$ cat src/rtl/llc_writeback_engine.sv
// LLC writeback engine: queues dirty victims and issues one bus writeback
// per entry, rebuilding the line address from {tag, index}.
module llc_writeback_engine #(
  parameter int ADDR_SIZE   = 32,
  parameter int INDEX_SIZE  = 14,
  parameter int TAG_SIZE    = 12,
  parameter int OFFSET_SIZE = 6,
  parameter int FIFO_DEPTH  = 4,
  parameter int CNT_W       = 16
) (
  input  logic                  clk,
  input  logic                  rst,
  input  logic                  victim_valid,
  output logic                  victim_ready,
  input  logic [TAG_SIZE-1:0]   victim_tag,
  input  logic [INDEX_SIZE-1:0] victim_index,
  input  logic                  victim_dirty,
  output logic                  bus_req,
  output logic [ADDR_SIZE-1:0]  bus_addr,
  input  logic                  bus_ack,
  output logic                  busy,
  output logic [CNT_W-1:0]      wb_count,
  output logic [CNT_W-1:0]      clean_drops
);

  localparam int PTR_W = $clog2(FIFO_DEPTH);
  localparam int CNT_F = PTR_W + 1;
  localparam int ENT_W = TAG_SIZE + INDEX_SIZE;

  typedef enum logic {IDLE, REQ} state_t;

  state_t           state;
  logic [ENT_W-1:0] mem [FIFO_DEPTH];
  logic [PTR_W-1:0] wptr;
  logic [PTR_W-1:0] rptr;
  logic [CNT_F-1:0] count;

  logic full;
  logic empty;
  logic take;
  logic push;
  logic pop;
  logic drop;

  assign full  = (count == CNT_F'(FIFO_DEPTH));
  assign empty = (count == '0);
  assign victim_ready = !full;

  // ready depends only on the registered count, so a pop never frees a slot
  // for a push in the same cycle
  assign take = victim_valid && victim_ready;
  assign push = take && victim_dirty;
  assign drop = take && !victim_dirty;
  assign pop  = (state == REQ) && bus_ack;

  assign busy = !empty || (state != IDLE);

  always_ff @(posedge clk) begin
    if (push) begin
      mem[wptr] <= {victim_tag, victim_index};
    end
  end

  always_ff @(posedge clk) begin
    if (rst) begin
      wptr  <= '0;
      rptr  <= '0;
      count <= '0;
    end else begin
      if (push) begin
        wptr <= wptr + PTR_W'(1);
      end
      if (pop) begin
        rptr <= rptr + PTR_W'(1);
      end
      unique case ({push, pop})
        2'b10:   count <= count + CNT_F'(1);
        2'b01:   count <= count - CNT_F'(1);
        default: count <= count;
      endcase
    end
  end

  always_ff @(posedge clk) begin
    if (rst) begin
      state    <= IDLE;
      bus_req  <= 1'b0;
      bus_addr <= '0;
      wb_count <= '0;
    end else begin
      unique case (state)
        IDLE: begin
          if (!empty) begin
            state    <= REQ;
            bus_req  <= 1'b1;
            bus_addr <= {mem[rptr], {OFFSET_SIZE{1'b0}}};
          end
        end
        REQ: begin
          if (bus_ack) begin
            state   <= IDLE;
            bus_req <= 1'b0;
            if (wb_count != '1) begin
              wb_count <= wb_count + CNT_W'(1);
            end
          end
        end
        default: begin
          state   <= IDLE;
          bus_req <= 1'b0;
        end
      endcase
    end
  end

  always_ff @(posedge clk) begin
    if (rst) begin
      clean_drops <= '0;
    end else if (drop && (clean_drops != '1)) begin
      clean_drops <= clean_drops + CNT_W'(1);
    end
  end

endmodule

$ cat config.mk
export PLATFORM = asap7
export DESIGN_NAME = llc_writeback_engine
export DESIGN_NICKNAME = d
export VERILOG_FILES = /design/src/rtl/llc_writeback_engine.sv
export SDC_FILE = /design/constraint.sdc
export NUM_CORES = 1
export LEC_CHECK = 0
export ABC_AREA = 1
export ABC_CLOCK_PERIOD_IN_PS = 290
export BUFFER_PORTS_ARGS = -buffer_cell BUFx4_ASAP7_75t_R
export CELL_PAD_IN_SITES_DETAIL_PLACEMENT = 0
export CELL_PAD_IN_SITES_GLOBAL_PLACEMENT = 1
export CORE_MARGIN = 3
export CORE_UTILIZATION = 42
export CORNER = TC
export CTS_CLUSTER_SIZE = 10
export DETAILED_ROUTE_END_ITERATION = 7
export PLACE_DENSITY_LB_ADDON = 0.1
export SLEW_MARGIN = 20
export SYNTH_ARGS = -nofsm -noshare
export SYNTH_HDL_FRONTEND = slang
export SYNTH_SLANG_ARGS = --single-unit
$ cat constraint.sdc
# times in ps, capacitances in fF
create_clock -name clk -period 290 [get_ports clk]
set_input_delay 29 -clock clk [delete_from_list [all_inputs] [get_ports clk]]
set_output_delay 29 -clock clk [all_outputs]
set_load 0.5 [all_outputs]
==> results of run 1 <==
[per-layer routing]
| layer | wire length [um] | share of wire | vias up |
|---|---|---|---|
| M5 | 70 | 0.030 | 0 |
| M1 | - | - | 3266 |
| M7 | 0 | 0 | - |
| M3 | 1030 | 0.44 | 268 |
| M2 | 1070 | 0.45 | 4019 |
| M4 | 188 | 0.080 | 56 |
| M6 | 0 | 0 | 0 |
[state kept, by name, summed over array words and instances, names as in the netlist, 2 cells and up]
signal,flops
bus_addr,26
clean_drops,16
count,3
mem,104
rptr,2
wb_count,16
wptr,2
[cell families (layout without fill, tap and decap cells)]
family | count (synthesis) | in the layout
buffers and inverters | 167 | 321
and+or+nand+nor | 247 | 247
AOI/OAI and AO/OA | 335 | 335
other | 1 | 6
DFF | 171 | 171
xor gates and xnor gates | 3 | 3
[final cells by class]
class	instances	area [um2]	share of cell area
inverter	107	4.91	0.0357
tie	6	0.262	0.00191
clock buffer	20	4.36	0.0317
sequential	171	49.9	0.363
timing repair buffer	182	17.1	0.124
multi-input combinational	585	54.5	0.396
tap	120	3.50	0.0254
clock inverter	12	3.05	0.0221
[per-stage QoR]
step	utilization	area, um2	instances	hold slack (ps)	power [mW]
after floorplan	-	115	929	37.2	1.49
after global placement	0.473	126	1115	53.8	1.60
after detailed placement	0.473	126	1115	53.7	1.60
after CTS	0.516	138	1203	6.19	2.27
after global routing	0.516	138	1203	3.81	2.32
final	0.516	138	1203	8.08	2.25
[cells in the mapped netlist]
library cell	count
OR3x1	6
INVx2	5
INVx4	1
NOR2x1	144
NOR3x1	4
XOR2x2	3
AND2x4	2
AND2x2	31
BUFx3	10
AOI211x1	1
NAND3x1	3
INVx1	100
AND3x1	11
BUFx2	38
OR4x1	1
TIELOx1	1
AO21x1	270
AOI21x1	22
OAI21x1	21
NOR2x2	7
AND4x1	1
INVx8	1
NAND2x2	7
BUFx6f	9
OA211x2	1
NAND2x1	30
BUFx4f	3
OA21x2	20
DFFHQNx1	171
[report_power, final]
| part | total [mW] | switching [mW] | leakage, nW | internal, mW |
|---|---|---|---|---|
| Clock | 0.665 | 0.316 | 8.63 | 0.349 |
| Sequential | 1.05 | 0.0977 | 38.5 | 0.950 |
| Combinational | 0.535 | 0.211 | 77.1 | 0.324 |
[worst min path at each step]
stage	slack (ps)	cells after the start	startpoint	to
CTS	6	4	victim_index[0]	mem[2][0]
finish	8	4	victim_tag[1]	mem[0][15]
detailed placement	54	1	clean_drops[15]	clean_drops[15]
floorplan	37	1	victim_index[10]	mem[0][10]
global placement	54	1	clean_drops[15]	clean_drops[15]
global route	4	4	victim_tag[6]	mem[1][20]
[worst reg2reg max path, delay by kind of cell (launching register included)]
kind / cells / stage delay, ps
DFF: 1 / 68
AOI/OAI and AO/OA: 2 / 52
and+or+nand+nor: 4 / 95
buffers and inverters: 2 / 58
[what timing repair did]
item                                   in CTS  in global routing
hold buffers                               56                  0
endpoints found under the hold margin     115                  0
resized for setup                           0                  1
setup endpoints to repair                   0                  4
==> key figures, run 1 <==
Clock network
  – CTS sink count: 171
  – Total CTS buffers: 17
  – CTS root buf: BUFx4
  – Clk slew on worst S/H paths: 21 ps
  – Setup bufs post-CTS: 0
  – Clock latency on the worst-skew pair: 86 ps
  – H-tree depth: 4
  – Deepest clock path buffer count: 2
  – CTS tree: done

Die
  – Io pins: 98
  – Die area: 507 um2
  – Die width: 22.5 um
  – Num rows: 60
  – Die H: 22.5 um
  – Starting Density: 0.430
  – Core Box Area: 267 um2

Run
  – MaxCap Viol Count: 0

Synthesis
  – Share of the synthesized area in the top cell type: 0.435
  – Mapped Cells: 924
  – Area contributors post-synth: DFFHQNx1 (43%), AO21x1 (21%), NOR2x1 (11%), INVx1 (3.8%), BUFx2 (2.4%)
  – Mean post-synth cell area: 0.124 um2
  – Seq/Total Area, Yosys: 0.435
  – Combinational family with the most area after synthesis: compound AO/OA/AOI/OAI gates
  – Compound-Gate Fraction of Synth Area: 0.270
  – Simple-gate share of the synthesized area: 0.201
  – Adder-cell area share of the yosys netlist: 0
  – Yosys Warn Count: 1
  – Cell variety after synth: 29
  – XOR/XNOR share of the synthesized area: 0.00420
  – #FFs+latches synth: 171
  – Yosys top cell by area: DFFHQNx1
  – Synthesized area: 115 um2

Detailed routing
  – Drt via density: 6.33
  – Iter 0 DRT Violations: 112
  – Detail Route Antenna Nets: 0
  – DRC: 0
  – Via Count: 7609
  – DR WL/cell: 1.96 um
  – Final wirelength: 2350 um
  – DRT Pass-1 Iters: 2

Timing
  – RSZ-0062 raised after global routing: yes
  – Max-slew violations: 0
  – Final setup fails: 0
  – Final worst setup slack: 11.6 ps
  – Fmax: 3.59 GHz
  – Relative slew margins: 0.694
  – Worst Tran Pin Value: 97.8 ps
  – Final Hold Fails: 0
  – Worst Skew: 6.14 ps
  – Setup TNS Final: 0 ps
  – Fraction of the cycle the final worst path needs: 0.960
  – Period minus WS final: 278 ps

Worst setup path
  – Crit-path max FO: 17
  – Worst R2R Start: count[1]
  – Crit path cell chain: NAND2x1 -> OA21x2 -> NAND2x1 -> INVx2 -> AND3x1 -> BUFx3 -> NOR2x1 -> AO21x1
  – Crit path from: count[1]
  – Slowest-stage cell, CP: DFFHQNx1
  – Crit. End Element: flop
  – Worst R2R End: mem[3][15]
  – Worst path depth: 8
  – Launching element type of the critical path: flop
  – CP max stage delay: 68 ps
  – CP top delay family: simple AND/OR/NAND/NOR gates
  – Reg2reg setup slack: 12 ps
  – CP endpoint: mem[3][15]
  – Crit path arrival time: 357 ps
  – Most Frequent Cell on Critical Path: NAND2x1
  – CP Buf/Inv Count: 2
  – Crit Path Class: flop to flop
  – Critical path required time: 369 ps
  – Reg2reg path depth: 8

Finish
  – Fillers: 1487
  – Layout net count: 1101
  – Area Growth Syn to Fin: 20.0%
  – Most frequent cells in the layout: AO21x1 (270), DFFHQNx1 (170), NOR2x1 (144)
  – Share of cells above drive strength 1: 0.271
  – Antenna diodes: 0
  – Most common cell after layout, fill and taps aside: AO21x1

Global route
  – GR peak layer: M2
  – Grt M3 use: 0.101
  – Vias in the first global route: 7065
  – GRT Util Overall: 0.0561
  – GRT M4 Usage: 0.0229
  – Grt M2 use: 0.136
  – First-pass GRT wire length: 3700 um
  – GRT overflow: 0
  – Pin count of the biggest net entering global routing: 54

Place
  – Routability cong.: 0.516
  – Setup Slack @ Placement: 13.2 ps
  – Hpwl dp: 1640 um
  – IO buf count: 91

Outcome
  – Status: complete, no violations

Power
  – Pwr Density: 16300 nW/um2
  – Max VDD drop: 0.00564 V
  – Total leakage power: 124 nW

Min path
  – Worst min path class: input port to flop
(Power assumes the default switching activity.)
==> inputs of run 2 (changes only) <==
--- a/config.mk
+++ b/config.mk
@@ -6,7 +6,7 @@
 export NUM_CORES = 1
 export LEC_CHECK = 0
 export ABC_AREA = 1
-export ABC_CLOCK_PERIOD_IN_PS = 290
+export ABC_CLOCK_PERIOD_IN_PS = 240
 export BUFFER_PORTS_ARGS = -buffer_cell BUFx4_ASAP7_75t_R
 export CELL_PAD_IN_SITES_DETAIL_PLACEMENT = 0
 export CELL_PAD_IN_SITES_GLOBAL_PLACEMENT = 1
==> constraint.sdc (replaced) <==
# times in ps, capacitances in fF
create_clock -name clk -period 240 [get_ports clk]
set_input_delay 24 -clock clk [delete_from_list [all_inputs] [get_ports clk]]
set_output_delay 24 -clock clk [all_outputs]
set_load 0.5 [all_outputs]
==> key figures, run 2 (same netlist as run 1, synthesis figures left out) <==
Worst setup path
  – Reg2reg setup slack: -22 ps (-34 ps)
  – Critical path required time: 313 ps (-56 ps)
  – CP Buf/Inv Count: 4 (+2)
  – Launching element type of the critical path: flop
  – Worst R2R Start: count[2]
  – Worst path depth: 9 (+1)
  – Crit-path max FO: 5 (-12)
  – Reg2reg path depth: 9 (+1)
  – Crit. End Element: flop
  – CP max stage delay: 59 ps (-8 ps)
  – Crit path arrival time: 335 ps (-23 ps)
  – Worst R2R End: mem[0][17]
  – CP top delay family: buffers and inverters
  – Slowest-stage cell, CP: DFFHQNx1
  – Crit path cell chain: BUFx3 -> OA21x2 -> NAND2x2 -> INVx3 -> AND3x4 -> BUFx6f -> BUFx12f -> NOR2x1 -> AO21x1
  – Crit Path Class: flop to flop

Die
  – Io pins: 98 (unchanged)
  – Core Box Area: 267 um2 (unchanged)
  – Die width: 22.5 um (unchanged)
  – Starting Density: 0.430 (unchanged)
  – Die H: 22.5 um (unchanged)
  – Die area: 507 um2 (unchanged)
  – Num rows: 60 (unchanged)

Detailed routing
  – Via Count: 8369 (+10%)
  – Iter 0 DRT Violations: 164 (+46%)
  – DRC: 0 (unchanged)
  – Final wirelength: 2710 um (+15%)
  – Detail Route Antenna Nets: 0 (unchanged)
  – DRT Pass-1 Iters: 3 (+1)
  – Drt via density: 6.35 (+0.47%)
  – DR WL/cell: 2.05 um (+5.0%)

Min path
  – Worst min path class: input port to flop
  – Hold path endpoint: mem[2][16]
  – Min-delay src: victim_tag[2]
  – Hold Path Stages: 4 (unchanged)

Timing
  – Fmax: 3.82 GHz (+6.2%)
  – Period minus WS final: 262 ps (-16.3 ps)
  – Relative slew margins: 0.721 (+0.0265)
  – Worst Tran Pin Value: 89.3 ps (-8.49 ps)
  – Fraction of the cycle the final worst path needs: 1.09 (+0.132)
  – Final worst setup slack: -22.1 ps (-33.7 ps)
  – Worst Skew: 6.63 ps (+0.484 ps)
  – Final Hold Fails: 0 (unchanged)
  – Worst Hold Slack: 4.68 ps (-3.41 ps)
  – Final setup fails: 147 (+147)
  – RSZ-0062 raised after global routing: yes
  – Max-slew violations: 0 (unchanged)

Clock network
  – Clk slew on worst S/H paths: 20 ps (about the same)
  – H-tree depth: 4 (unchanged)
  – Total CTS buffers: 17 (unchanged)
  – CTS root buf: BUFx4
  – Clock latency on the worst-skew pair: 86 ps (about the same)
  – CTS tree: done
  – CTS sink count: 171 (unchanged)
  – Deepest clock path buffer count: 2 (unchanged)

Global route
  – Pin count of the biggest net entering global routing: 42 (-22%)
  – First-pass GRT wire length: 4140 um (+12%)
  – GRT overflow: 0 (unchanged)
  – Vias in the first global route: 7714 (+9.2%)
  – GRT Util Overall: 0.0633 (+0.00721)

Finish
  – Largest reg by FF count: mem
  – Most frequent cells in the layout: AO21x1 (270), DFFHQNx1 (169), INVx1 (91)
  – Most common cell after layout, fill and taps aside: AO21x1
  – Design area: 156 um2 (+13%)
  – Largest regs: mem x104, bus_addr x26
  – Share of cells above drive strength 1: 0.414 (+0.142)
  – Area Growth Syn to Fin: 36.0%
  – Fin util: 0.584 (+0.0686)
  – Layout net count: 1216 (+10%)
  – Max reg flops: 104 (unchanged)
  – Antenna diodes: 0 (unchanged)

Place
  – Routability cong.: 0.520 (+0.76%)
  – Hpwl dp: 1690 um (+3.1%)
  – IO buf count: 91 (unchanged)
  – Placed Instance Area: 135 um2 (+6.8%)
  – Setup Slack @ Placement: -25.9 ps (-39.1 ps)

Outcome
  – Failing checks: negative setup slack
  – Status: finished with violations

Run
  – MaxCap Viol Count: 0 (unchanged)

Power
  – Pwr Density: 18100 nW/um2 (+11%)
  – Max VDD drop: 0.00815 V (+44%)
  – Total leakage power: 163 nW (+31%)
==> run 2: cell types whose count changed in the layout (fill, tap and decap cells not counted), moves of 5 or more <==
cell | before | now
NOR2x1 | 144 | 80
NOR2x2 | 7 | 71
BUFx3 | 24 | 86
BUFx6f | 10 | 33
BUFx12f | 0 | 14
BUFx4f | 1 | 11
INVx1 | 99 | 91
BUFx2 | 56 | 63
NAND2x1 | 30 | 23
NAND2x2 | 7 | 14
INVx2 | 6 | 12
AND3x1 | 11 | 6
AND3x4 | 0 | 5
INVx6 | 0 | 5
==> run 2: stage by stage <==
stage	TNS [ps]	total power [mW]	instances
final	-2163	2.83	1317
after detailed placement	-2226	1.98	1175
after global routing	-3498	2.92	1317
after CTS	-1812	2.82	1284
after floorplan	-3033	1.84	929
after global placement	-1997	1.98	1175
==> run 2: routing by layer <==
| layer | global-route usage | vias up | wire (um) |
|---|---|---|---|
| M3 | 0.118 | 314 | 1240 |
| M4 | 0.0230 | 79 | 209 |
| M2 | 0.151 | 4483 | 1160 |
| M6 | 0 | 0 | 0 |
| M7 | 0 | - | 0 |
| M5 | 0.0160 | 0 | 93 |
| M1 | - | 3493 | - |
==> run 2: area by class of cell <==
cell class | count | area (um2)
Timing Repair Buffer | 294 | 30.9
Fill cell | 1487 | 111
Sequential cell | 171 | 49.9
Inverter | 107 | 5.13
Tie cell | 6 | 0.262
Timing Repair inverter | 3 | 0.379
Clock inverter | 10 | 1.76
Multi-Input combinational cell | 585 | 59.5
Clock buffer | 21 | 4.52
Tap cell | 120 | 3.50
==> run 2: power by group <==
group	switching (mW)	internal, mW	leakage [nW]
clock	0.357	0.424	8.28
combinational	0.288	0.466	116
sequential	0.143	1.15	38.5
==> run 2: how the worst max path moves through the flow <==
| stage | from | end | slack [ps] |
|---|---|---|---|
| after floorplan | clean_drops[0] | clean_drops[0] | -44 |
| after global placement | count[1] | mem[3][21] | -25 |
| after detailed placement | count[1] | mem[3][17] | -26 |
| after CTS | count[2] | busy | -19 |
| after global routing | count[0] | mem[0][17] | -30 |
| final | count[2] | mem[0][17] | -22 |
==> run 2: tightest hold or removal path: cells and delay by family <==
family,cells,cell delay (ps)
compound gates,1,21
buf+inv,3,60
==> run 2: timing repair <==
item                                    4_1_cts  5_1_grt
endpoints found under the setup margin      165      176
gates resized for setup                      96       38
pin swaps                                    49       32
hold buffers                                 56        6
endpoints found under the hold margin       110       12
setup buffers                                 6       27
cloned                                       16        4
==> inputs of run 3 (changes only) <==
--- a/config.mk
+++ b/config.mk
@@ -16,6 +16,7 @@
 export CTS_CLUSTER_SIZE = 10
 export DETAILED_ROUTE_END_ITERATION = 7
 export PLACE_DENSITY_LB_ADDON = 0.1
+export REMOVE_ABC_BUFFERS = 1
 export SLEW_MARGIN = 20
 export SYNTH_ARGS = -nofsm -noshare
 export SYNTH_HDL_FRONTEND = slang
==> key figures, run 3 (same netlist as run 1, synthesis figures left out) <==
Clock network
  – Deepest clock path buffer count: 2 (unchanged)
  – H-tree depth: 4 (unchanged)
  – Clk slew on worst S/H paths: 21 ps (about the same)
  – CTS sink count: 171 (unchanged)
  – Clock latency on the worst-skew pair: 86 ps (about the same)
  – Total CTS buffers: 17 (unchanged)
  – CTS root buf: BUFx4
  – CTS tree: done

Worst setup path
  – Worst path depth: 8 (-1)
  – CP Buf/Inv Count: 2 (-2)
  – Crit-path max FO: 7 (+2)
  – CP max stage delay: 64 ps (+4 ps)
  – Slowest-stage cell, CP: DFFHQNx1
  – CP top delay family: simple AND/OR/NAND/NOR gates
  – Crit path arrival time: 339 ps (+4 ps)
  – Launching element type of the critical path: flop
  – Critical path required time: 318 ps (+6 ps)
  – Crit path cell chain: NAND2x1 -> OA21x2 -> NAND2x2 -> INVx3 -> AND3x4 -> BUFx12f -> NOR2x1 -> AO21x1
  – Crit. End Element: flop
  – Crit Path Class: flop to flop
  – Reg2reg path depth: 8 (-1)

Power
  – Max VDD drop: 0.00585 V (-28%)
  – Total Power: 2.89 mW (+2.2%)
  – Total leakage power: 161 nW (-0.77%)
  – Pwr Density: 18600 nW/um2 (+2.6%)

Timing
  – Max-slew violations: 0 (unchanged)
  – Fraction of the cycle the final worst path needs: 1.08 (-0.00787)
  – Final Hold Fails: 0 (unchanged)
  – Setup TNS Final: -1992 ps (+171 ps)
  – Worst Hold Slack: 3.22 ps (-1.45 ps)
  – RSZ-0062 raised after global routing: yes
  – Period minus WS final: 260 ps (-1.89 ps)
  – Worst Tran Pin Value: 65.4 ps (-24.0 ps)
  – Worst Skew: 5.96 ps (-0.667 ps)
  – Final setup fails: 137 (-6.8%)
  – Fmax: 3.84 GHz (+0.73%)
  – Relative slew margins: 0.796 (+0.0749)
  – Final worst setup slack: -20.2 ps (+1.89 ps)

Outcome
  – Failing checks: negative setup slack
  – Status: finished with violations

Finish
  – Design area: 155 um2 (-0.39%)
  – Fin util: 0.582 (-0.00229)
  – Largest reg by FF count: mem
  – Fillers: 1481 (-0.40%)
  – Most frequent cells in the layout: AO21x1 (270), DFFHQNx1 (169), INVx1 (91)
  – Antenna diodes: 0 (unchanged)
  – Area Growth Syn to Fin: 35.4%
  – Largest regs: mem x104, bus_addr x26
  – Non-filler cells, final: 1306 (-0.84%)
  – Share of cells above drive strength 1: 0.395 (-0.0181)
  – Layout net count: 1204 (-0.99%)
  – Max reg flops: 104 (unchanged)
  – Most common cell after layout, fill and taps aside: AO21x1

Detailed routing
  – DRT Pass-1 Iters: 5 (+2)
  – DR WL/cell: 2.06 um (+0.40%)
  – Via Count: 8307 (-0.74%)
  – DRC: 0 (unchanged)
  – Drt via density: 6.36 (about the same)
  – Final wirelength: 2690 um (-0.44%)
  – Iter 0 DRT Violations: 142 (-13%)
  – Detail Route Antenna Nets: 0 (unchanged)

Place
  – Hpwl dp: 1680 um (-0.41%)
  – Placed insts: 1172 (-0.26%)
  – Routability cong.: 0.500 (-3.8%)
  – Placed Instance Area: 132 um2 (-2.1%)
  – IO buf count: 91 (unchanged)
  – Setup Slack @ Placement: -18.2 ps (+7.71 ps)

Die
  – Num rows: 60 (unchanged)
  – Core Box Area: 267 um2 (unchanged)
  – Io pins: 98 (unchanged)
  – Die area: 507 um2 (unchanged)
  – Die width: 22.5 um (unchanged)
  – Die H: 22.5 um (unchanged)
  – Starting Density: 0.430 (unchanged)

Global route
  – Vias in the first global route: 7926 (+2.7%)
  – Pin count of the biggest net entering global routing: 31 (-26%)
  – GRT overflow: 0 (unchanged)
  – GRT Util Overall: 0.0635 (+0.000173)
  – First-pass GRT wire length: 4140 um (about the same)

Min path
  – Hold Path Stages: 4 (unchanged)
  – Worst min path class: input port to flop

Run
  – MaxCap Viol Count: 0 (unchanged)
run 3: worst paths after layout:
| kind | start | end | slack [ps] |
|---|---|---|---|
| setup / recovery | count[1] | mem[1][19] | -20 |
| hold / removal | victim_index[12] | mem[0][12] | 3 |
| setup reg to reg | count[1] | mem[1][19] | -20 |
| hold reg to reg | clean_drops[15] | clean_drops[15] | 67 |
run 3: layout make-up:
| class | count | area (um2) | share of cell area |
|---|---|---|---|
| Multi-Input combinational cell | 585 | 58.4 | 0.376 |
| Sequential cell | 171 | 49.9 | 0.321 |
| Timing Repair Buffer | 285 | 30.6 | 0.197 |
| Inverter | 107 | 5.10 | 0.0329 |
| Clock buffer | 22 | 4.96 | 0.0319 |
| Tap cell | 120 | 3.50 | 0.0225 |
| Clock inverter | 10 | 2.51 | 0.0162 |
| Tie cell | 6 | 0.262 | 0.00169 |
run 3: report_power, final:
part	internal [mW]	switching, mW
registers	1.15	0.144
logic	0.473	0.283
clock network	0.470	0.372
total	2.09	0.800
run 3: routing by layer:
metal | track usage | wire length, um | vias up
M5 | 0.0141 | 69 | 0
M2 | 0.145 | 1140 | 4480
M4 | 0.0227 | 215 | 54
M1 | - | - | 3472
M6 | 0 | 0 | 0
M7 | 0 | 0 | -
M3 | 0.126 | 1270 | 301
run 3: timing repair:
item / 4_1_cts / 5_1_grt
hold buffers: 56 / 1
gates resized for setup: 115 / 48
setup buffers: 8 / 15
endpoints found under the setup margin: 138 / 175
endpoints found under the hold margin: 110 / 3
pin swaps: 20 / 33
gates cloned: 18 / 4
run 3: worst min-delay path, stage by stage:
cell    delay [ps]
BUFx2           15
BUFx4           24
BUFx2           21
AO21x1          21
